## config.mk

```make
export PLATFORM = asap7
export DESIGN_NAME = imem_fetch_sequencer
export DESIGN_NICKNAME = d
export VERILOG_FILES = /design/src/rtl/imem_fetch_sequencer.sv
export SDC_FILE = /design/constraint.sdc
export NUM_CORES = 1
export LEC_CHECK = 0
export ABC_AREA = 1
export ABC_CLOCK_PERIOD_IN_PS = 795
export CAP_MARGIN = 30
export CORE_MARGIN = 1.5
export CORE_UTILIZATION = 35
export CORNER = WC
export CTS_CLUSTER_SIZE = 30
export DETAILED_ROUTE_END_ITERATION = 8
export DONT_BUFFER_PORTS = 1
export PLACE_DENSITY_LB_ADDON = 0.2
export SLEW_MARGIN = 20
export SYNTH_ARGS = -nofsm -noshare
export SYNTH_HDL_FRONTEND = slang
export SYNTH_SLANG_ARGS = --single-unit
```

## constraint.sdc

```tcl
# times in ps, capacitances in fF
create_clock -name Clk -period 795 [get_ports Clk]
set_input_delay 159 -clock Clk [delete_from_list [all_inputs] [get_ports Clk]]
set_output_delay 159 -clock Clk [all_outputs]
set_load 3 [all_outputs]
```

## src/rtl/imem_fetch_sequencer.sv

```systemverilog
// imem_fetch_sequencer
//   Owns the program counter. It sequences reads of a combinational-read
//   instruction memory and buffers fetched words in a small FIFO. That FIFO
//   feeds decode over a valid/ready handshake. Redirects, halt and fetch
//   faults (misaligned redirect target, out-of-range PC) are handled here.
//
// Ports
//   Clk, Rst      : clock; synchronous active-low reset
//   ImemAddr      : byte address to instruction memory (always the PC)
//   ImemInstr     : memory read data for ImemAddr, same cycle
//   Redirect      : load RedirectPC and flush the FIFO
//   RedirectPC    : redirect target byte address
//   Halt          : level; suspends new fetches while high
//   InstrReady    : decode accepts the head entry this cycle
//   InstrValid    : head entry valid
//   Instr/InstrPC : head instruction word and its byte address
//   Fault         : sticky fault flag, cleared only by reset
//   dbg_state     : current FSM state (FETCH=0, HALTED=1, FAULT=2)
//
// Handshake: an entry transfers on any rising edge where InstrValid and
// InstrReady are both high. InstrValid does not depend on InstrReady.
module imem_fetch_sequencer #(
  parameter logic [31:0] RESET_PC   = 32'h0000_0000,
  parameter int          DEPTH      = 2,
  parameter int          IMEM_WORDS = 512
) (
  input  logic        Clk,
  input  logic        Rst,
  output logic [31:0] ImemAddr,
  input  logic [31:0] ImemInstr,
  input  logic        Redirect,
  input  logic [31:0] RedirectPC,
  input  logic        Halt,
  input  logic        InstrReady,
  output logic        InstrValid,
  output logic [31:0] Instr,
  output logic [31:0] InstrPC,
  output logic        Fault,
  output logic [1:0]  dbg_state
);

  typedef enum logic [1:0] {
    ST_FETCH  = 2'd0,
    ST_HALTED = 2'd1,
    ST_FAULT  = 2'd2
  } state_e;

  localparam logic [2:0]  DEPTH_C   = 3'(DEPTH);
  localparam logic [1:0]  LAST_PTR  = 2'(DEPTH - 1);
  localparam logic [29:0] WORD_LIM  = 30'(IMEM_WORDS);

  state_e      state_q, state_d;
  logic [31:0] pc_q, pc_d;
  logic [2:0]  count_q, count_d;
  logic [1:0]  head_q, head_d, tail_q, tail_d;
  // Storage is sized for the largest legal DEPTH; only entries 0..DEPTH-1 are used.
  logic [31:0] instr_buf_q [4];
  logic [31:0] instr_buf_d [4];
  logic [31:0] pc_buf_q [4];
  logic [31:0] pc_buf_d [4];
  logic [31:0] instr_q, instr_d, instr_pc_q, instr_pc_d;

  logic pop, push, flush, room, in_range;

  function automatic logic [1:0] ptr_inc(input logic [1:0] p);
    return (p == LAST_PTR) ? 2'd0 : p + 2'd1;
  endfunction

  always_comb begin
    state_d     = state_q;
    pc_d        = pc_q;
    count_d     = count_q;
    head_d      = head_q;
    tail_d      = tail_q;
    instr_buf_d = instr_buf_q;
    pc_buf_d    = pc_buf_q;
    instr_d     = instr_q;
    instr_pc_d  = instr_pc_q;
    push        = 1'b0;
    flush       = 1'b0;

    pop      = (count_q != 3'd0) && InstrReady;
    in_range = pc_q[31:2] < WORD_LIM;
    room     = (count_q < DEPTH_C) || pop;

    unique case (state_q)
      ST_FAULT: ;  // terminal: no fetch, Redirect/Halt ignored, pops still drain
      default: begin
        if (Redirect) begin
          flush = 1'b1;
          if (RedirectPC[1:0] != 2'b00) begin
            state_d = ST_FAULT;
          end else begin
            pc_d    = RedirectPC;
            state_d = ST_FETCH;
          end
        end else if (Halt) begin
          // Halt wins over the range check: no fetch is attempted, so no fault.
          state_d = ST_HALTED;
        end else if (!in_range) begin
          state_d = ST_FAULT;
        end else begin
          // Covers HALTED with Halt low too: fetch resumes in the same cycle.
          state_d = ST_FETCH;
          push    = room;
        end
      end
    endcase

    if (flush) begin
      count_d = 3'd0;
      head_d  = 2'd0;
      tail_d  = 2'd0;
    end else begin
      if (pop) head_d = ptr_inc(head_q);
      if (push) begin
        instr_buf_d[tail_q] = ImemInstr;
        pc_buf_d[tail_q]    = pc_q;
        tail_d              = ptr_inc(tail_q);
        pc_d                = pc_q + 32'd4;
      end
      count_d = count_q + {2'b00, push} - {2'b00, pop};
    end

    // Head outputs are registered so they hold their last value when the
    // FIFO empties. The newly pushed word becomes head only when the FIFO
    // is otherwise empty, which is exactly when tail_q lands on head_d.
    if (count_d != 3'd0) begin
      if (push && (tail_q == head_d)) begin
        instr_d    = ImemInstr;
        instr_pc_d = pc_q;
      end else begin
        instr_d    = instr_buf_q[head_d];
        instr_pc_d = pc_buf_q[head_d];
      end
    end
  end

  always_ff @(posedge Clk) begin
    if (!Rst) begin
      state_q    <= ST_FETCH;
      pc_q       <= RESET_PC;
      count_q    <= 3'd0;
      head_q     <= 2'd0;
      tail_q     <= 2'd0;
      instr_q    <= 32'd0;
      instr_pc_q <= 32'd0;
      for (int i = 0; i < 4; i++) begin
        instr_buf_q[i] <= 32'd0;
        pc_buf_q[i]    <= 32'd0;
      end
    end else begin
      state_q     <= state_d;
      pc_q        <= pc_d;
      count_q     <= count_d;
      head_q      <= head_d;
      tail_q      <= tail_d;
      instr_q     <= instr_d;
      instr_pc_q  <= instr_pc_d;
      instr_buf_q <= instr_buf_d;
      pc_buf_q    <= pc_buf_d;
    end
  end

  assign ImemAddr   = pc_q;
  assign InstrValid = (count_q != 3'd0);
  assign Instr      = instr_q;
  assign InstrPC    = instr_pc_q;
  assign Fault      = (state_q == ST_FAULT);
  assign dbg_state  = state_q;

endmodule
```

# After elaboration in Yosys (flattened, before gate mapping)

Index checks and enable logic that the tools add are counted.

Output and inout port bits: 100
Register bits after elaboration: 361
Input bits: 69

Reductions and logical operators: 9
Add/subtract/negate cells: 5
Bitwise logic cells: 4
Mux-type cells: 32
Order comparisons: 5
Equality and inequality tests: 4

Operators with widths:

| kind                    | number |
|---|---|
| $mux W32                | 12 |
| $bwmux W128             | 2 |
| $bmux W32 S2            | 2 |
| $demux W32 S2           | 1 |
| $add A32 B3 Y32 const B | 1 |
| $lt A30 B10 Y1 const B  | 1 |
| $mux W2                 | 8 |
| $ge A3 B3 Y1 const B    | 2 |
| $mux W1                 | 6 |
| $not A2 Y3              | 2 |
| $reduce_bool A3 Y1      | 2 |
| $add A2 B1 Y2 const B   | 2 |
| $eq A2 B1 Y1 const B    | 2 |
| $add A3 B1 Y3           | 1 |
| $logic_and A1 B1 Y1     | 3 |
| $lt A3 B1 Y1 const B    | 1 |
| $lt A3 B2 Y1 const B    | 1 |
| $mux W3                 | 1 |
| $sub A3 B1 Y3           | 1 |
| $eq A2 B2 Y1            | 1 |
| $eq A2 B2 Y1 const B    | 1 |
| $not A1 Y1              | 2 |
| $reduce_and A2 Y1       | 1 |
| $reduce_bool A2 Y1      | 1 |
| 2 further kinds         | 2 |

# Logic depth before layout (Yosys ltp)

Gate-level depths: netlist (run 1).

Depth after elaboration: 11
Mapped depth: 15

# Worst setup path after synthesis (run 1)

No wires, ideal clock.

Path type: input to register
Start point: in InstrReady
End point: reg instr_q[21], in the netlist Instr[21]
Arrival time: 571.3 ps
Path slack: 193.9 ps
Required time: 765.1 ps
Stages: 12
Library setup time: 29.9 ps
Cell sequence: INVx1 AOI21x1 NAND2x2 NAND2x2 NOR2x2 XOR2x2 NAND2x2 BUFx2 OAI21x1 NAND2x1 OAI21x1 AOI21x1

Cells in the longest elaborated chain, start to end: 10
Elaborated cells on any way between the ends: 19

Ends and longest elaborated chain:

| element                | line | text |
|---|---|---|
| start: declaration     | 34   | `input logic InstrReady,` |
| $logic_and A1 B1 Y1 *  | 82   | `pop = (count_q != 3'd0) && InstrReady;` |
| $logic_or A1 B1 Y1     | 84   | `room = (count_q < DEPTH_C) \|\| pop;` |
| $mux W1                | 100  | `end else if (!in_range) begin` |
| $mux W1                | 97   | `end else if (Halt) begin` |
| $mux W1                | 89   | `if (Redirect) begin` |
| $mux W1                | 86   | `unique case (state_q)` |
| $add A3 B1 Y3          | 122  | `count_d = count_q + {2'b00, push} - {2'b00, pop};` |
| $sub A3 B1 Y3          | 122  |  |
| $mux W3                | 110  | `if (flush) begin` |
| $reduce_bool A3 Y1     | 128  | `if (count_d != 3'd0) begin` |
| end signal: assignment | 158  | `instr_q <= instr_d;` |
| end: declaration       | 61   | `logic [31:0] instr_q, instr_d, instr_pc_q, instr_pc_d;` |

Every way passes the cells marked *; elsewhere a longest branch is shown, timed or not. The select of a mux whose other input is x is not followed.
A chain may end at the register's enable or synchronous reset.

# Worst setup path in the final report (run 1)

Start point: reg count_q[1]
End point: reg instr_pc_q[25], in the netlist InstrPC[25]

Cells in the longest elaborated chain, start to end: 11
Elaborated cells on any way between the ends: 21

Ends and longest elaborated chain:

| element                                               | line | text |
|---|---|---|
| start: declaration                                    | 54   | `logic [2:0] count_q, count_d;` |
| start signal: assignment                              | 155  | `count_q <= count_d;` |
| branches (longest 11 deep; another with $lt A3 B2 Y1) | -    |  |
| end signal: assignment                                | 159  | `instr_pc_q <= instr_pc_d;` |
| end: declaration                                      | 61   |  |

Several ways; the timed one is not identified. The select of a mux whose other input is x is not followed.

==> results of run 1 <==
worst paths after layout:
check                                    from       endpoint  slack, ps  depth (start not counted)
worst min-delay path                     Halt   dbg_state[0]         21                          1
worst max register to register     count_q[1]    InstrPC[25]         64                         10
worst max-delay path               count_q[1]    InstrPC[25]         64                         10
worst min register to register  pc_buf_q[124]  pc_buf_q[124]         89                          2
worst max-delay path, delay by kind of cell (launching register included):
| family | cells | cell delay, ps |
|---|---|---|
| flops | 1 | 120 |
| simple gates | 4 | 219 |
| buf+inv | 1 | 88 |
| compound gates | 5 | 205 |
cell families after synthesis:
| logic type | count (synthesis) |
|---|---|
| flip-flops | 361 |
| XOR/XNOR | 6 |
| buffers and inverters | 566 |
| AO/OA/AOI/OAI | 663 |
| AND/OR/NAND/NOR | 651 |
routing by layer:
metal	up-vias	wire length, um	global-route usage [%]
M1	6731	-	-
M2	9870	2710	18.3
M3	832	2960	14.7
M4	174	579	2.62
M5	2	266	2.08
M6	0	0	0
M7	-	0	0
cells in the mapped netlist (all sizes together):
| master | count |
|---|---|
| XNOR2 | 1 |
| NOR2 | 44 |
| OR3 | 5 |
| OAI21 | 199 |
| NAND2 | 331 |
| OA211 | 173 |
| OR5 | 1 |
| NAND3 | 113 |
| AND2 | 52 |
| NOR3 | 1 |
| AO32 | 7 |
| AOI22 | 22 |
| AO21 | 47 |
| AND3 | 103 |
| AOI21 | 120 |
| AND4 | 1 |
| DFFHQN | 361 |
| OA21 | 95 |
| XOR2 | 5 |
| BUF | 363 |
| INV | 203 |
area by class of cell:
| type | count | area [um2] | share of cell area (%) |
|---|---|---|---|
| inverters | 203 | 9.13 | 3.25 |
| clock inverters | 5 | 0.394 | 0.140 |
| clock buffers | 34 | 8.91 | 3.17 |
| flip-flops and latches | 361 | 105 | 37.5 |
| well taps | 261 | 7.61 | 2.71 |
| repair buffers | 61 | 7.28 | 2.59 |
| multi-input cells | 1320 | 142 | 50.6 |
per-stage QoR:
step	hold slack (ps)	power, W	cells	utilization, %
floorplan	86.6	0.000570	2247	-
global placement	88.2	0.000575	2202	33.8
detailed placement	88.7	0.000575	2202	33.8
CTS	15.8	0.000905	2241	35.0
global route	12.6	0.000930	2245	35.2
finish	21.3	0.000906	2245	35.2
flip-flops by register name, indices dropped and copies added (netlist names):
name	cells
count_q	3
head_q	2
InstrPC	32
Instr	32
instr_buf_q	128
pc_buf_q	128
ImemAddr	32
dbg_state	2
tail_q	2
power by group through the flow:
stage	combinational (W)	sequential (W)	clock (W)
final	0.000126	0.000440	0.000340
after global routing	0.000133	0.000440	0.000357
after CTS	0.000121	0.000440	0.000344
after detailed placement	0.000121	0.000454	0
after global placement	0.000121	0.000454	0
after floorplan	0.000116	0.000453	0
==> flow_summary.ini, run 1 <==
[synthesis]
synthAdderAreaFrac_pct = 0
syn_avg_cell_area_um2 = 0.126
syn_nets = 2316
ys_types = 30
synthSimpleGateAreaFrac_pct = 23.2
yosys.area.top_type = DFFHQNx1
ys_warn_count = 1
synthCells = 2247
synth_comb_area_leader = compound AO/OA/AOI/OAI gates
netlist_area_um2 = 284
synth_xor_xnor_area_share_pct = 0.339
synth_top_area_share_pct = 37.1
synth-seq-area-share_pct = 37.1
synth-seq-cells = 361
ys_top_cells_by_area = DFFHQNx1 (37%), NAND2x1 (10%), BUFx2 (8.5%)
synth_compound_area_share_pct = 26.5

[place]
portBuffers = 0
dp_hpwl_um = 4170
gp_congestion = 0.548
placed_area_um2 = 270
place_ws_ps = 70.6

[timing]
worst_pin_slew_ps = 258
finalSetupViolCount = 0
final.setup.tns_ps = 0
hold_viol_final = 0
period_needed_ps = 731
slew_headroom_pct = 19.3
fmax_mhz = 1370
setup_ws_ps = 63.8
fin_skew_ps = 18.2
slew_violations = 0
grt_setup_unrepaired = no
min_period_over_period_pct = 92.0

[global_routing]
grt_pass1_wl_um = 9730
gr-total-overflow = 0
grt_pass1_vias = 15900
grt_usage_pct = 7.71
grt_max_degree = 292

[flow_run]
cap_violations = 0

[routing]
postRouteAntennaNets = 0
drt_iter0_drc = 290
drc_errors = 0
drt-wirelength-per-cell_um = 2.90
dr.pass1.iters = 4
wl_um = 6520
via_count = 17600
via_per_inst = 7.84

[power]
combPwrFrac_pct = 13.9
power.density_nw_per_um2 = 3230
switching_share_pct = 26.5
p_clk_share_pct = 37.5
p_seq_share_pct = 48.6
power.net_switching_w = 0.000240
vdd_ir_drop_max_mv = 1.48
p_leak_nw = 3810
intPower_w = 0.000662

[setup_path]
worst_path_largest_cell_delay_ps = 120
critical-path-slowest-cell = DFFHQNx1
cp.required_ps = 897
crit_fanout = 65
crit_chain = AND2x4 -> AOI21x1 -> NOR2x1 -> NOR2x2 -> BUFx6f -> OA21x2 -> AOI22x1 -> NOR2x1 -> OAI21x1 -> AOI21x1
crit_arrival_ps = 833
endpoint_kind = flop
startpoint_type = flop
crit_type = reg2reg

[die]
core_um2 = 798
fp.dieW_um = 31.5
pin_count = 169
dieHeight_um = 31.5
dieArea_um2 = 990
rows = 104
initial_core_util_pct = 35.5

[clock_tree]
path_clk_slew_ps = 26
cts_tree = done
clk_path_buf_depth = 3
numCtsBuffers = 23
cts-root-buf = BUFx8
postCtsHoldBufs = 0
h-tree-depth = 1
ctsResizeCount = 0
clock-sinks = 361
clk_latency_ps = 138
cts_setup_buffers = 0

[status]
status = finished, final reports clean

[finish]
layout_commonest_cell = DFFHQNx1
design_area_um2 = 281
drive_gt1_share_pct = 22.2
fin_nets = 2039
layout_common_cells = DFFHQNx1 (361), NAND2x1 (328), OAI21x1 (199)
n_antenna_cell = 0
fill_cells = 3696
syn2layout_area_growth_pct = -1.03

[hold_path]
min_path_type = in2reg
Note: power is estimated with default switching activity, not from simulation.
==> inputs of run 2 (changes only) <==
PLACE_DENSITY_LB_ADDON = 0.05   (was 0.2)
==> run 2 against run 1 <==
  * Cell count barely moved
  * First-iteration DRC count up 43%
  * Clock power fell by 2%
  * Critical path type unchanged
  * Largest power group unchanged
==> flow_summary.ini, run 2 (synthesis gave the netlist of run 1 again) <==
[finish]
largestRegisters = instr_buf_q (128), pc_buf_q (128)
syn2layout_area_growth_pct = -1.14
fin_nets = 2042
layout_common_cells = DFFHQNx1 (361), NAND2x1 (328), OAI21x1 (199)
drive_gt1_share_pct = 22.3
design_area_um2 = 280
fill_cells = 3846
n_antenna_cell = 0
layout_commonest_cell = DFFHQNx1

[power]
power_w = 0.000901
power.density_nw_per_um2 = 3220
p_leak_nw = 3810
vdd_ir_drop_max_mv = 2.01

[setup_path]
cp.buffers_inverters = 1
crit_chain = AND2x4 -> AOI21x1 -> NAND2x2 -> NAND2x2 -> NOR2x2 -> NAND2x1 -> AND3x1 -> BUFx2 -> NAND3x1 -> NAND2x1 -> OAI21x1 -> AOI21x1
startpoint = count_q[1]
crit_family = simple AND/OR/NAND/NOR gates
crit_fanout = 13
startpoint_type = flop
r2r-start = count_q[1]
crit_arrival_ps = 813
cp.required_ps = 896
crit_type = reg2reg
worst_path_largest_cell_delay_ps = 118
critical-path-slowest-cell = DFFHQNx1
endpoint_kind = flop

[clock_tree]
path_clk_slew_ps = 22
cts_setup_buffers = 0
ctsResizeCount = 0
cts-root-buf = BUFx8
h-tree-depth = 1
numCtsBuffers = 24
clock-sinks = 361
cts_tree = done
clk_latency_ps = 140
clk_path_buf_depth = 3
postCtsHoldBufs = 0

[timing]
hold_viol_final = 0
grt_setup_unrepaired = no
slew_violations = 0
worst_pin_slew_ps = 232
slew_headroom_pct = 27.4
hold-worst-slack_ps = 21.3
final.setup.tns_ps = 0
fin_skew_ps = 15.3
min_period_over_period_pct = 89.5
finalSetupViolCount = 0
period_needed_ps = 712
setup_ws_ps = 83.4
fmax_mhz = 1410

[die]
rows = 104
core_um2 = 798
pin_count = 169
dieHeight_um = 31.5
dieArea_um2 = 990
initial_core_util_pct = 35.5
fp.dieW_um = 31.5

[routing]
postRouteAntennaNets = 0
via_count = 17600
drt-wirelength-per-cell_um = 3.10
dr.pass1.iters = 4
drc_errors = 0
via_per_inst = 7.82
wl_um = 6970
drt_iter0_drc = 415

[place]
dp_hpwl_um = 4250
portBuffers = 0
place_ws_ps = 88.3
gp_congestion = 0.541
placed_area_um2 = 270

[global_routing]
gr-total-overflow = 0
grt_pass1_vias = 15900
grt_max_degree = 292
grt_pass1_wl_um = 10200
grt_usage_pct = 8.22

[status]
status = finished, final reports clean

[flow_run]
cap_violations = 0

[hold_path]
worstHoldStart = Halt
min_path_type = in2reg
-- run 2: cell types whose count changed in the layout (fill, tap and decap cells not counted), moves of 2 or more --
cell	change
BUFx5	-7
INVx3	-4
BUFx24	-2
BUFx2	+7
BUFx6f	+8
-- run 2: path summary, 6_finish.rpt --
check | to | depth (start not counted) | slack [ps]
worst min-delay path | dbg_state[0] | 1 | 21
worst max register to register | Instr[11] | 12 | 83
worst max-delay path | Instr[11] | 12 | 83
worst min register to register | pc_buf_q[122] | 2 | 89
-- run 2: per-layer routing --
metal	vias up	routed length [um]	global-route usage, %
M7	-	0	0
M6	0	0	0
M5	0	221	1.67
M4	153	504	2.42
M3	733	3260	16.0
M2	9959	2990	19.9
M1	6736	-	-
-- run 2: power breakdown --
group | internal, W | switching, W | total (W)
clock | 0.000179 | 0.000155 | 0.000334
sequential | 0.000435 | 0.00000396 | 0.000440
combinational | 0.0000415 | 0.0000830 | 0.000127
total | 0.000656 | 0.000242 | 0.000901
-- run 2: cell type report --
cell class / instances / area [um2] / area share [%]
inverter: 203 / 9.13 / 3.26
clock buffer: 38 / 8.88 / 3.17
clock inverter: 1 / 0.117 / 0.0416
timing repair buffer: 63 / 7.26 / 2.59
multi-input combinational: 1320 / 142 / 50.7
tap: 261 / 7.61 / 2.72
sequential: 361 / 105 / 37.6
-- run 2: metrics by stage --
step	std cells	utilization, %
final	2247	35.1
after CTS	2245	35.0
after global routing	2247	35.1
after global placement	2206	33.9
after detailed placement	2206	33.9
after floorplan	2247	-
==> inputs of run 3 (changes only) <==
CORE_UTILIZATION = 50   (was 35)
HOLD_SLACK_MARGIN = 6.0   (was default)
SKIP_CTS_REPAIR_TIMING = 1   (was default)
==> run 3 against run 2 <==
  * Worst setup slack worse by 0.82 ps
  * Routed wire length down 10%
  * Sequential share of layout area increased by 0.12 points
  * Largest cell class unchanged
  * Highest routed layer unchanged
==> flow_summary.ini, run 3 (synthesis gave the netlist of run 1 again) <==
[status]
status = finished, final reports clean

[die]
fp.dieW_um = 26.8
core_um2 = 558
dieArea_um2 = 719
dieHeight_um = 26.8
initial_core_util_pct = 50.8
pin_count = 169
rows = 87

[clock_tree]
path_clk_slew_ps = 23
numCtsBuffers = 23
clock-sinks = 361
h-tree-depth = 1
cts_tree = done
clk_path_buf_depth = 3
clk_latency_ps = 133
cts-root-buf = BUFx8

[finish]
regArea_um2 = 105
largestRegisters = instr_buf_q (128), pc_buf_q (128)
syn2layout_area_growth_pct = -1.47
multi_input_area_um2 = 142
drive_gt1_share_pct = 22.5
n_antenna_cell = 0
fin_nets = 2048
layout_common_cells = DFFHQNx1 (361), NAND2x1 (328), OAI21x1 (199)
fill_cells = 2804
layout_commonest_cell = DFFHQNx1

[timing]
fin_skew_ps = 13.0
finalSetupViolCount = 0
min_period_over_period_pct = 89.6
grt_setup_unrepaired = no
hold_viol_final = 0
hold-worst-slack_ps = 26.3
final.setup.tns_ps = 0
slew_violations = 0
slew_headroom_pct = 11.5
worst_pin_slew_ps = 283
fmax_mhz = 1400
period_needed_ps = 712

[setup_path]
endpoint_kind = flop
crit_family = simple AND/OR/NAND/NOR gates
cp.required_ps = 896
crit_type = reg2reg
worst_path_largest_cell_delay_ps = 117
cp.buffers_inverters = 2
crit_arrival_ps = 813
startpoint_type = flop
crit_fanout = 15
crit_chain = AND2x4 -> AOI21x1 -> NAND2x2 -> NAND2x2 -> NOR2x2 -> BUFx2 -> OA21x2 -> BUFx5 -> NAND3x1 -> NAND2x1 -> OAI21x1 -> AOI21x1
critical-path-slowest-cell = DFFHQNx1

[power]
p_leak_nw = 3850
vdd_ir_drop_max_mv = 1.21
power.density_nw_per_um2 = 3260

[global_routing]
grt_pass1_wl_um = 9410
gr-total-overflow = 0
grt_pass1_vias = 15900
grt_usage_pct = 10.1
grt_max_degree = 292

[routing]
postRouteAntennaNets = 0
drt-wirelength-per-cell_um = 2.89
drt_iter0_drc = 426
via_count = 17900
wl_um = 6260
via_per_inst = 8.26
dr.pass1.iters = 6
drc_errors = 0

[flow_run]
cap_violations = 0

[place]
gp_congestion = 0.533
portBuffers = 0
dp_hpwl_um = 3800

[hold_path]
min_path_type = in2reg
run 3: cell count changes in the layout (fill, tap and decap cells not counted), sizes merged:
| cell | delta |
|---|---|
| BUF | +6 |
run 3: worst paths after layout:
check	slack, ps	cells past startpoint	start	end
worst max register to register	83	12	count_q[1]	Instr[14]
worst min register to register	89	2	pc_buf_q[123]	pc_buf_q[123]
worst min-delay path	26	1	Halt	dbg_state[0]
worst max-delay path	83	12	count_q[1]	Instr[14]
run 3: layout make-up:
type	instances	share of cell area, %
clock buffers	37	3.38
clock inverters	1	0.0261
inverters	203	3.27
multi-input cells	1320	50.8
flip-flops and latches	361	37.7
well taps	174	1.82
repair buffers	70	3.00
run 3: metrics by stage:
stage	power [W]	util (%)	setup WS, ps	std cells	instance area, um2
final	0.000910	50.1	82.6	2166	279
after global routing	0.000933	50.1	53.4	2166	279
after CTS	0.000909	49.8	84.4	2163	278
after detailed placement	0.000575	48.1	85.6	2125	269
after global placement	0.000575	48.1	89.6	2123	268
after floorplan	0.000570	-	194	2247	284
run 3: power breakdown:
group / internal [W] / switching (W) / total (W)
Combinational: 0.0000416 / 0.0000821 / 0.000126
Sequential: 0.000435 / 0.00000394 / 0.000440
Clock: 0.000193 / 0.000150 / 0.000343
Total: 0.000670 / 0.000236 / 0.000910
run 3: routing by layer:
| layer | vias up | track usage, % | wire length (um) |
|---|---|---|---|
| M7 | - | 0 | 0 |
| M6 | 0 | 0 | 0 |
| M5 | 0 | 2.23 | 216 |
| M4 | 165 | 3.25 | 580 |
| M3 | 865 | 19.7 | 2910 |
| M2 | 10100 | 24.2 | 2560 |
| M1 | 6748 | - | - |
